**src/rtl/ucode_pkg.sv**
```systemverilog
// Shared constants for the microcode sequencer: address width, chain/IRQ entries,
// FSM state encodings and the control-word bit layout returned by the ROM.
package ucode_pkg;

  localparam int UCODE_ADDR_W = 9;

  localparam logic [UCODE_ADDR_W-1:0] CHAIN_BASE  = 9'h100;
  localparam int                      CHAIN_COUNT = 24;
  localparam logic [UCODE_ADDR_W-1:0] IRQ_ENTRY   = 9'h118;

  typedef logic [2:0] state_t;

  localparam state_t S_RESET = 3'd0;
  localparam state_t S_FETCH = 3'd1;
  localparam state_t S_EXEC  = 3'd2;
  localparam state_t S_HALT  = 3'd3;
  localparam state_t S_IRQ   = 3'd4;

  // Sequencing field of the ROM control word: three flags, then the chain index.
  localparam int CW_END_BIT   = 0;
  localparam int CW_HALT_BIT  = 1;
  localparam int CW_CHAIN_BIT = 2;
  localparam int CW_SEL_LSB   = 3;
  localparam int CW_SEL_W     = 5;
  localparam int CW_W         = CW_SEL_LSB + CW_SEL_W;

endpackage

```
**src/rtl/ucode_sequencer.sv**
```systemverilog
// Microcode sequencer: opcode fetch, ROM address stepping, chaining, HALT and
// interrupt dispatch. Interrupt dispatch exists only when UCODE_IRQ_EN is defined.
module ucode_sequencer
  import ucode_pkg::*;
#(
  parameter int                ADDR_W      = UCODE_ADDR_W,
  parameter logic [ADDR_W-1:0] CHAIN_BASE  = ucode_pkg::CHAIN_BASE,
  parameter int                CHAIN_COUNT = ucode_pkg::CHAIN_COUNT,
  parameter logic [ADDR_W-1:0] IRQ_ENTRY   = ucode_pkg::IRQ_ENTRY
) (
  input  logic              clk,
  input  logic              rst,
  input  logic              stall,
  output logic              fetch_req,
  input  logic              fetch_valid,
  input  logic [7:0]        fetch_data,
  input  logic              ctrl_end,
  input  logic              ctrl_halt,
  input  logic              ctrl_chain,
  input  logic [4:0]        ctrl_chain_sel,
  input  logic              irq_pending,
  input  logic              ime,
  output logic [ADDR_W-1:0] ucode_addr,
  output logic              ucode_valid,
  output logic [7:0]        ir,
  output logic              irq_ack,
  output logic              halted,
  output logic              ucode_err,
  output logic [2:0]        dbg_state_o
);

  // Handshake: fetch_data is consumed only in a cycle where fetch_req is high and
  // fetch_valid is high; fetch_valid in any other cycle is ignored.

  state_t            state_q, state_d;
  logic [ADDR_W-1:0] addr_q, addr_d;
  logic              valid_q, valid_d;
  logic              fetch_req_q, fetch_req_d;
  logic [7:0]        ir_q, ir_d;
  logic              irq_ack_q, irq_ack_d;
  logic              halted_q, halted_d;
  logic              err_q, err_d;

  logic [CW_W-1:0]     cw;
  logic                cw_end, cw_halt, cw_chain, cw_multi, sel_oob;
  logic [CW_SEL_W-1:0] cw_sel;
  logic                go_end, go_fetch, go_irq;

  always_comb begin
    cw                                = '0;
    cw[CW_END_BIT]                    = ctrl_end;
    cw[CW_HALT_BIT]                   = ctrl_halt;
    cw[CW_CHAIN_BIT]                  = ctrl_chain;
    cw[CW_SEL_LSB +: CW_SEL_W]        = ctrl_chain_sel;
  end

  assign cw_end   = cw[CW_END_BIT];
  assign cw_halt  = cw[CW_HALT_BIT];
  assign cw_chain = cw[CW_CHAIN_BIT];
  assign cw_sel   = cw[CW_SEL_LSB +: CW_SEL_W];
  assign cw_multi = (cw_end & cw_halt) | (cw_end & cw_chain) | (cw_halt & cw_chain);
  assign sel_oob  = int'(cw_sel) >= CHAIN_COUNT;

  always_comb begin
    state_d     = state_q;
    addr_d      = addr_q;
    valid_d     = valid_q;
    fetch_req_d = fetch_req_q;
    ir_d        = ir_q;
    irq_ack_d   = 1'b0;
    halted_d    = halted_q;
    err_d       = err_q;
    go_end      = 1'b0;
    go_fetch    = 1'b0;
    go_irq      = 1'b0;

    case (state_q)
      S_RESET: go_fetch = 1'b1;
      S_FETCH: begin
        if (fetch_valid) begin
          ir_d        = fetch_data;
          addr_d      = {{(ADDR_W-8){1'b0}}, fetch_data};
          valid_d     = 1'b1;
          fetch_req_d = 1'b0;
          state_d     = S_EXEC;
        end
      end
      S_EXEC: begin
        if (!stall) begin
          if (cw_multi) err_d = 1'b1;
          if (cw_end) begin
            go_end = 1'b1;
          end else if (cw_halt) begin
            state_d  = S_HALT;
            halted_d = 1'b1;
            valid_d  = 1'b0;
          end else if (cw_chain) begin
            if (sel_oob) begin
              err_d    = 1'b1;
              go_fetch = 1'b1;
            end else begin
              addr_d = CHAIN_BASE + ADDR_W'(cw_sel);
            end
          end else begin
            // A word with no sequencing bit is malformed; finish the instruction.
            err_d  = 1'b1;
            go_end = 1'b1;
          end
        end
      end
      S_HALT: begin
        if (irq_pending) begin
          halted_d = 1'b0;
`ifdef UCODE_IRQ_EN
          if (ime) go_irq = 1'b1;
          else     go_fetch = 1'b1;
`else
          go_fetch = 1'b1;
`endif
        end
      end
`ifdef UCODE_IRQ_EN
      S_IRQ: begin
        state_d = S_EXEC;
        valid_d = 1'b1;
      end
`endif
      default: go_fetch = 1'b1;
    endcase

    if (go_end) begin
`ifdef UCODE_IRQ_EN
      if (irq_pending && ime) go_irq = 1'b1;
      else                    go_fetch = 1'b1;
`else
      go_fetch = 1'b1;
`endif
    end

    if (go_fetch) begin
      state_d     = S_FETCH;
      valid_d     = 1'b0;
      fetch_req_d = 1'b1;
    end

`ifdef UCODE_IRQ_EN
    if (go_irq) begin
      state_d     = S_IRQ;
      irq_ack_d   = 1'b1;
      addr_d      = IRQ_ENTRY;
      valid_d     = 1'b0;
      fetch_req_d = 1'b0;
    end
`endif
  end

  always_ff @(posedge clk or posedge rst) begin
    if (rst) begin
      state_q     <= S_RESET;
      addr_q      <= '0;
      valid_q     <= 1'b0;
      fetch_req_q <= 1'b0;
      ir_q        <= '0;
      irq_ack_q   <= 1'b0;
      halted_q    <= 1'b0;
      err_q       <= 1'b0;
    end else begin
      state_q     <= state_d;
      addr_q      <= addr_d;
      valid_q     <= valid_d;
      fetch_req_q <= fetch_req_d;
      ir_q        <= ir_d;
      irq_ack_q   <= irq_ack_d;
      halted_q    <= halted_d;
      err_q       <= err_d;
    end
  end

`ifdef UCODE_IRQ_EN
  assign irq_ack = irq_ack_q;
`else
  logic unused_irq;
  assign unused_irq = ime ^ irq_ack_q ^ go_irq;
  assign irq_ack    = 1'b0;
`endif

  assign fetch_req   = fetch_req_q;
  assign ucode_addr  = addr_q;
  assign ucode_valid = valid_q;
  assign ir          = ir_q;
  assign halted      = halted_q;
  assign ucode_err   = err_q;
  assign dbg_state_o = state_q;

endmodule
```
**config.mk**
```make
export PLATFORM = asap7
export DESIGN_NAME = ucode_sequencer
export DESIGN_NICKNAME = d
export VERILOG_FILES = /design/src/rtl/ucode_pkg.sv /design/src/rtl/ucode_sequencer.sv
export SDC_FILE = /design/constraint.sdc
export NUM_CORES = 1
export LEC_CHECK = 0
export ABC_AREA = 1
export BUFFER_PORTS_ARGS = -buffer_cell BUFx4_ASAP7_75t_R
export CORE_AREA = 1 1 6.6 8.9
export CORNER = TC
export CTS_CLUSTER_DIAMETER = 20
export DETAILED_ROUTE_END_ITERATION = 10
export DIE_AREA = 0 0 7.6 9.9
export PLACE_DENSITY = 0.79
export SYNTH_ARGS = -nofsm -noshare
export SYNTH_HDL_FRONTEND = slang
export SYNTH_SLANG_ARGS = --single-unit
```
**constraint.sdc**
```tcl
# times in ps, capacitances in fF
create_clock -name clk -period 330 [get_ports clk]
set_clock_uncertainty 10 [all_clocks]
set_input_delay 16.5 -clock clk [delete_from_list [all_inputs] [get_ports clk]]
set_output_delay 16.5 -clock clk [all_outputs]
set_load 2 [all_outputs]
```
==> results of run 1 <==
[tightest hold or removal path: cells and delay by family]
family / cells / cell delay (ps)
AOI/OAI and AO/OA: 2 / 30
buffers and inverters: 2 / 35
[per-layer routing]
metal  share of wire, %  vias to the layer above
M7                    0                        -
M4                  7.0                       27
M6                    0                        0
M1                    -                      649
M5                  7.5                        0
M3                   50                       74
M2                   35                      841
[final cells by class]
type | instances | share of cell area (%)
timing repair buffer | 72 | 21.8
multi-input combinational | 91 | 32.7
clock buffer | 4 | 0.970
tap | 56 | 5.43
sequential | 23 | 29.0
tie | 25 | 3.64
inverter | 38 | 6.40
[layout by cell type, fill, tap and decap left out]
cell / instances
TIEHIx1: 23
DFFASRHQNx1: 23
OAI21x1: 13
NOR2x2: 4
NAND3x1: 6
AND3x1: 5
BUFx2: 29
OR3x1: 2
AOI21x1: 10
TIELOx1: 2
INVx11: 1
OA21x2: 2
INVx8: 1
NOR3x1: 2
NOR2x1: 12
AND2x2: 7
AO21x1: 15
BUFx3: 4
INVx1: 35
NAND2x2: 6
INVx2: 1
BUFx4: 43
NAND2x1: 7
[worst max path at each step]
stage                                     from                   endpoint  slack (ps)
global route        dbg_state_o[1]$_DFFE_PP0P_  ucode_addr[2]$_DFFE_PP0P_          12
floorplan           dbg_state_o[0]$_DFFE_PP0P_    ucode_valid$_DFFE_PP0P_          84
detailed placement  dbg_state_o[1]$_DFFE_PP0P_  ucode_addr[2]$_DFFE_PP0P_          25
finish              dbg_state_o[1]$_DFFE_PP0P_  ucode_addr[2]$_DFFE_PP0P_          22
global placement    dbg_state_o[1]$_DFFE_PP0P_  ucode_addr[2]$_DFFE_PP0P_          27
CTS                 dbg_state_o[1]$_DFFE_PP0P_  ucode_addr[2]$_DFFE_PP0P_          21
[per-stage QoR]
step	hold slack (ps)	util, %	std cells
after global routing	1.88	71.5	309
after global placement	39.7	66.4	280
after floorplan	14.4	-	184
after CTS	0.411	71.1	307
after detailed placement	39.8	66.4	280
final	1.33	71.5	309
[power groups by stage]
stage | Combinational (W) | Clock, W | Sequential [W]
5_1_grt | 0.000361 | 0.0000391 | 0.000168
3_3_place_gp | 0.000335 | 0 | 0.000169
4_1_cts | 0.000344 | 0.0000371 | 0.000166
6_report | 0.000341 | 0.0000369 | 0.000166
2_1_floorplan | 0.000279 | 0 | 0.000159
3_5_place_dp | 0.000338 | 0 | 0.000170
[state kept, by name (all words and copies together), names as in the netlist]
signal and flops:
dbg_state_o 2, fetch_req 1, halted 1, ir 8
ucode_addr 9, ucode_err 1, ucode_valid 1
[logic make-up after synthesis]
family / after synthesis
flops: 23
other cells: 2
buf+inv: 45
compound gates: 40
simple gates: 51
[timing repair]
item / CTS / global route
hold buffers: 23 / 2
gates resized for setup: 0 / 0
endpoints found under the hold margin: 18 / 3
endpoints found under the setup margin: 0 / 0
==> impl_metrics.ini, run 1 <==
[outcome]
status = complete, no violations

[critical_path]
r2r_start = dbg_state_o[1]$_DFFE_PP0P_
crit_cells = 6
slowest_stage = DFFASRHQNx1
r2r_cells = 6
cp-end-kind = flip-flop
path_class = reg -> reg
path_delay_family = simple AND/OR/NAND/NOR gates
start_kind = flip-flop
worstPathCellList = NOR2x2 > NAND2x1 > OAI21x1 > NAND2x2 > NAND2x1 > OAI21x1
worst-path-buf-inv = 0
r2r-end = ucode_addr[2]$_DFFE_PP0P_
cp_data_arrival_time_ps = 327
critPathRequiredTime_ps = 349
r2r_setup_slack_ps = 22
crit_path_max_fanout = 14
max_stage_delay_ps = 102

[sta]
slew_viol_final = 0
worst_slew_pin_slew_ps = 194
relSlewSlack_pct = 39.3
max_freq_mhz = 3250
setup_tns_ps = 0
hold_viol_final = 0
fin_crit_ps = 308
rsz0062_at_grt = no
min_period_over_period_pct = 93.2
fin_ws_ps = 22.4
setup_viol = 0

[placed_design]
placedInstanceArea_um2 = 27.9
gp_congestion = 0.490
dp_hpwl_um = 311
pre_cts_ws_ps = 25.1
portBuffers = 43

[power]
cell_internal_pwr_w = 0.000306
switching_share_pct = 43.6
power_frac_clock_pct = 6.8
p_sw_w = 0.000237
cellLeakagePower_nw = 20.7
seqPwrFrac_pct = 30.5
vdd_ir_drop_max_mv = 7.68
power_density_nw_per_um2 = 18100
finalPower_w = 0.000544
p_comb_share_pct = 62.7

[route]
first_pass_iters = 2
wire_per_inst_um = 1.25
vias = 1591
wl_m2_um = 135
remaining_drc_errors = 0
finalWirelength_um = 386
wl_m4_um = 27
via_per_inst = 5.15
dr.first_iter.drc_count = 33
m3_length_um = 193
antenna_left = 0

[yosys]
synth_area_leaders = DFFASRHQNx1, INVx1, OAI21x1, AO21x1, AOI21x1
yosysWarnings = 1
synthTopCellsByCount = INVx1, DFFASRHQNx1, AO21x1
synth_largest_area_cell = DFFASRHQNx1
synthesis.area_um2 = 21.7
async_flop_share_pct = 100
synth_xor_xnor_area_share_pct = 0
yosys.area_share.simple_pct = 25.9
synth_compound_area_share_pct = 19.3
synth.top_cell.area_share_pct = 40.1
synth_seq_cells = 23
synth_most_common_cell = INVx1
synth_comb_area_leader = simple AND/OR/NAND/NOR gates
syn_area_per_cell_um2 = 0.135
synth-seq-area-share_pct = 40.1
synth_fa_ha_area_share_pct = 0
synth_ff_type = DFFASRHQNx1
syn_inst = 161
synth.distinct_cells = 24

[worst_hold_path]
hold_depth = 4
min_path_type = in -> reg
min_from = ctrl_chain_sel[3]
whs_endpoint = ucode_addr[3]$_DFFE_PP0P_

[die]
die-area_um2 = 75.2
initial_core_util_pct = 51.7
core_region_area_um2 = 42.0
ios = 47
row_count = 28
die_h_um = 9.90
die_x_um = 7.60

[global_routing]
overflow = 0
use_m4_pct = 1.64
busiest_layer = M3
grt_pass1_wl_um = 676
grt_max_degree = 24
grt_usage_pct = 6.80
first_global_vias = 1610
grtUsagem3_pct = 13.9
use_m2_pct = 13.7

[layout]
diodes = 0
fin_area_um2 = 30.0
nFillCells = 240
synthToLayoutAreaGrowth_pct = 38.3
multi_input_comb_area_um2 = 9.83
final_nets = 276
register_area_um2 = 8.72
drive_gt1_share_pct = 38.7

[clocking]
cts-root-buf = BUFx2
cts_tree = built
postCtsSetupRepairBufs = 0
cts_made_buffers = 3
clock_latency_ps = 48
cts_sinks = 23
htree_num_levels = 1
clockBufferDepth = 2
clk_pin_slew_ps = 38

[job]
maxCapViolations = 0
(Power assumes the default switching activity.)
==> inputs of run 2 (changes only) <==
--- a/config.mk
+++ b/config.mk
@@ -7,12 +7,15 @@
 export LEC_CHECK = 0
 export ABC_AREA = 1
 export BUFFER_PORTS_ARGS = -buffer_cell BUFx4_ASAP7_75t_R
-export CORE_AREA = 1 1 6.6 8.9
+export CELL_PAD_IN_SITES_DETAIL_PLACEMENT = 0
+export CELL_PAD_IN_SITES_GLOBAL_PLACEMENT = 1
+export CORE_AREA = 1 1 7.3 10
 export CORNER = TC
 export CTS_CLUSTER_DIAMETER = 20
 export DETAILED_ROUTE_END_ITERATION = 10
-export DIE_AREA = 0 0 7.6 9.9
-export PLACE_DENSITY = 0.79
+export DIE_AREA = 0 0 8.3 11
+export GPL_TIMING_DRIVEN = 0
+export PLACE_DENSITY_LB_ADDON = 0.1
 export SYNTH_ARGS = -nofsm -noshare
 export SYNTH_HDL_FRONTEND = slang
 export SYNTH_SLANG_ARGS = --single-unit
==> impl_metrics.ini, run 2 (synthesized netlist as in run 1, its figures left out) <==
[outcome]
status = complete, no violations

[power]
vdd_ir_drop_max_mv = 3.63
seqPwrFrac_pct = 27.5
p_comb_share_pct = 66.2
switching_share_pct = 42.4
cellLeakagePower_nw = 22.6
power_density_nw_per_um2 = 18200
p_sw_w = 0.000243
power_frac_clock_pct = 6.3
cell_internal_pwr_w = 0.000330

[die]
initial_core_util_pct = 38.9
die-area_um2 = 91.3
row_count = 33
die_x_um = 8.30
die_h_um = 11
core_region_area_um2 = 55.8
ios = 47

[critical_path]
critPathRequiredTime_ps = 351
crit_path_max_fanout = 10
cp-end-kind = flip-flop
start_kind = flip-flop
cp_data_arrival_time_ps = 282
path_class = reg -> reg
r2r_cells = 9

[clocking]
cts_made_buffers = 3
htree_num_levels = 1
cts-root-buf = BUFx2
clk_pin_slew_ps = 37
cts_tree = built
clock_latency_ps = 48
cts_sinks = 23
clockBufferDepth = 2

[route]
wl_m2_um = 136
first_pass_iters = 2
highest_layer = M5
antenna_left = 0
finalWirelength_um = 413
dr.first_iter.drc_count = 33
m3_length_um = 222
remaining_drc_errors = 0
via_per_inst = 4.82
vias = 1571
wire_per_inst_um = 1.27
wl_m4_um = 33

[layout]
drive_gt1_share_pct = 40.4
nFillCells = 342
largest_reg_flops = 9
final_nets = 283
final_common_cell = BUFx4
diodes = 0
fin_area_um2 = 31.4
synthToLayoutAreaGrowth_pct = 44.8
final_cell_mix = BUFx4, INVx1, BUFx2

[sta]
setup_viol = 0
relSlewSlack_pct = 38.7
slew_viol_final = 0
hold_viol_final = 0
rsz0062_at_grt = no
min_period_over_period_pct = 79.0
max_freq_mhz = 3840
fin_crit_ps = 261
fin_ws_ps = 69.3
setup_tns_ps = 0
worst_slew_pin_slew_ps = 196

[placed_design]
gp_congestion = 0.479
placedInstanceArea_um2 = 29.0
pre_cts_ws_ps = 70.3
dp_hpwl_um = 337
portBuffers = 43

[global_routing]
overflow = 0
grt_usage_pct = 6.18
grt_pass1_wl_um = 726
grt_max_degree = 24
first_global_vias = 1711

[job]
maxCapViolations = 0

[worst_hold_path]
min_path_type = in -> reg
hold_depth = 5
run 2: layout make-up:
class / instances / area (um^2) / area share (%)
flip-flops and latches: 23 / 8.72 / 27.7
clock buffers: 4 / 0.292 / 0.927
inverters: 38 / 1.92 / 6.12
repair buffers: 72 / 6.50 / 20.7
multi-input cells: 91 / 9.83 / 31.2
plain buffers: 7 / 1.17 / 3.71
well taps: 66 / 1.92 / 6.12
tie cells: 25 / 1.09 / 3.48
run 2: worst paths after layout:
| kind | from | endpoint | slack (ps) |
|---|---|---|---|
| min in group asynchronous | rst | ir[5]$_DFFE_PP0P_ | 9 |
| max reg2reg | dbg_state_o[1]$_DFFE_PP0P_ | ucode_addr[1]$_DFFE_PP0P_ | 69 |
| min | ctrl_end | halted$_DFFE_PP0P_ | 6 |
| min reg2reg | ucode_valid$_DFFE_PP0P_ | ucode_valid$_DFFE_PP0P_ | 45 |
| max | dbg_state_o[1]$_DFFE_PP0P_ | ucode_addr[1]$_DFFE_PP0P_ | 69 |
| max in group asynchronous | rst | ucode_err$_DFFE_PP0P_ | 267 |
run 2: worst max-delay path: stages (launching register included):
cell and delay [ps]:
DFFASRHQNx1 74, BUFx12f 30, INVx11 11, NOR2x2 15
INVx1 15, OAI21x1 16, NAND2x2 22, BUFx12f 26
NAND2x2 10, OAI21x1 8
run 2: what timing repair did:
action / CTS / global route
hold endpoints to repair: 18 / 6
setup buffers: 0 / 0
resized for setup: 0 / 0
hold buffers: 27 / 2
run 2: power groups by stage:
stage	combinational (W)	clock [W]	sequential, W
after floorplan	0.000279	0	0.000159
after global placement	0.000372	0	0.000161
after detailed placement	0.000375	0	0.000162
after CTS	0.000384	0.0000378	0.000158
after global routing	0.000401	0.0000401	0.000160
final	0.000379	0.0000362	0.000158
run 2: metrics by stage:
step | utilization (%) | hold WS (ps) | instances | power, W
floorplan | - | 14.4 | 184 | 0.000438
global placement | 52.0 | 39.6 | 293 | 0.000533
detailed placement | 52.0 | 40.0 | 293 | 0.000537
CTS | 56.1 | 0.0423 | 324 | 0.000580
global route | 56.3 | 6.29 | 326 | 0.000602
finish | 56.3 | 6.34 | 326 | 0.000573
run 2: per-layer routing:
| layer | GRT usage, % | vias up |
|---|---|---|
| M7 | 0 | - |
| M6 | 0 | 0 |
| M5 | 2.74 | 0 |
| M4 | 1.80 | 27 |
| M3 | 13.9 | 74 |
| M2 | 11.5 | 807 |
| M1 | - | 663 |
==> inputs of run 3 (changes only) <==
==> constraint.sdc (replaced) <==
# times in ps, capacitances in fF
create_clock -name clk -period 250 [get_ports clk]
set_clock_uncertainty 10 [all_clocks]
set_input_delay 12.5 -clock clk [delete_from_list [all_inputs] [get_ports clk]]
set_output_delay 12.5 -clock clk [all_outputs]
set_load 2 [all_outputs]
==> impl_metrics.ini, run 3 (synthesized netlist as in run 1, its figures left out) <==
[critical_path]
path_class = reg -> reg
cp-end-kind = flip-flop
r2r_cells = 9
r2r-end = ucode_addr[4]$_DFFE_PP0P_
r2r_start = dbg_state_o[1]$_DFFE_PP0P_
r2r_setup_slack_ps = 4
cp_data_arrival_time_ps = 267
start_kind = flip-flop
crit_path_max_fanout = 6
critPathRequiredTime_ps = 272

[global_routing]
grt_pass1_wl_um = 742
grt_max_degree = 24
overflow = 0
grt_usage_pct = 6.31
first_global_vias = 1760

[clocking]
clockBufferDepth = 2
clk_pin_slew_ps = 38
clock_latency_ps = 48
cts_sinks = 23
cts_tree = built
cts-root-buf = BUFx2
htree_num_levels = 1
cts_made_buffers = 3

[sta]
rsz0062_at_grt = yes
hold_viol_final = 0
setup_viol = 0
fin_crit_ps = 246
max_freq_mhz = 4070
worst_slew_pin_slew_ps = 197
slew_viol_final = 0
relSlewSlack_pct = 38.5
fin_ws_ps = 4.22
min_period_over_period_pct = 98.3

[layout]
final_cell_mix = BUFx4, BUFx2, INVx1
final_nets = 303
largest_reg_flops = 9
nFillCells = 333
fin_area_um2 = 33.7
drive_gt1_share_pct = 46.4
post-route-util_pct = 60.4
diodes = 0
synthToLayoutAreaGrowth_pct = 55.1
final_common_cell = BUFx4

[route]
via_per_inst = 4.83
vias = 1672
antenna_left = 0
first_pass_iters = 2
finalWirelength_um = 444
remaining_drc_errors = 0
wire_per_inst_um = 1.28
dr.first_iter.drc_count = 17

[outcome]
status = complete, no violations

[die]
initial_core_util_pct = 38.9
die_x_um = 8.30
die-area_um2 = 91.3
ios = 47
die_h_um = 11
row_count = 33
core_region_area_um2 = 55.8

[worst_hold_path]
min_path_type = in -> reg
hold_depth = 5
whs_endpoint = dbg_state_o[0]$_DFFE_PP0P_
min_from = stall

[power]
power_density_nw_per_um2 = 25300
finalPower_w = 0.000853
vdd_ir_drop_max_mv = 4.70
cellLeakagePower_nw = 25.9

[placed_design]
portBuffers = 43
dp_hpwl_um = 337
gp_congestion = 0.479
placedInstanceArea_um2 = 29.0
pre_cts_ws_ps = -9.66

[job]
maxCapViolations = 0
==> run 3: final cells by class <==
cell class	instances	area (um^2)	share of cell area (%)
Timing Repair Buffer	92	8.56	25.4
Tie cell	25	1.09	3.25
Buffer	7	1.14	3.38
Multi-Input combinational cell	91	10.0	29.7
Tap cell	66	1.92	5.71
Clock buffer	4	0.292	0.865
Inverter	38	1.97	5.84
Sequential cell	23	8.72	25.9
==> run 3: timing repair <==
action,CTS,global route
setup buffers,5,13
pin swaps,2,9
resized for setup,3,10
hold buffers,30,0
gates cloned,0,1
endpoints found under the setup margin,5,14
hold endpoints to repair,18,0
==> run 3: stage by stage <==
step                setup TNS, ps  hold slack [ps]  std cells
floorplan                       0             10.4        184
global placement            -34.9             35.6        293
detailed placement          -42.9             36.0        293
CTS                         -2.78            0.922        332
global route                -45.5             2.04        346
finish                          0             2.27        346
==> run 3: how the worst max path moves through the flow <==
stage | startpoint | end | slack [ps]
2_1_floorplan | dbg_state_o[0]$_DFFE_PP0P_ | ucode_valid$_DFFE_PP0P_ | 4
3_3_place_gp | dbg_state_o[1]$_DFFE_PP0P_ | ucode_addr[3]$_DFFE_PP0P_ | -7
3_5_place_dp | dbg_state_o[1]$_DFFE_PP0P_ | ucode_addr[4]$_DFFE_PP0P_ | -10
4_1_cts | dbg_state_o[0]$_DFFE_PP0P_ | ucode_valid$_DFFE_PP0P_ | -3
5_1_grt | dbg_state_o[0]$_DFFE_PP0P_ | ucode_addr[2]$_DFFE_PP0P_ | -7
6_report | dbg_state_o[1]$_DFFE_PP0P_ | ucode_addr[4]$_DFFE_PP0P_ | 4
==> run 3: critical path: stages (launching register included) <==
cell and delay (ps):
DFFASRHQNx1 67, BUFx12 34, INVx11 10, NOR2x2 15
INVx2 10, OAI21x1 15, NAND2x2 22, BUFx12f 24
NAND2x2 10, OAI21x1 8
==> run 3: layer usage <==
metal / global-route usage, % / wire (um)
M5: 2.74 / 24
M2: 11.7 / 148
M7: 0 / 0
M3: 14.3 / 242
M4: 1.80 / 28
M6: 0 / 0
==> run 3: power by group <==
group | internal (W) | leakage, nW | total, W | switching, W
clock | 0.0000164 | 0.273 | 0.0000481 | 0.0000318
combinational | 0.000308 | 21.6 | 0.000599 | 0.000291
sequential | 0.000182 | 4.00 | 0.000206 | 0.0000238
total | 0.000507 | 25.9 | 0.000853 | 0.000346
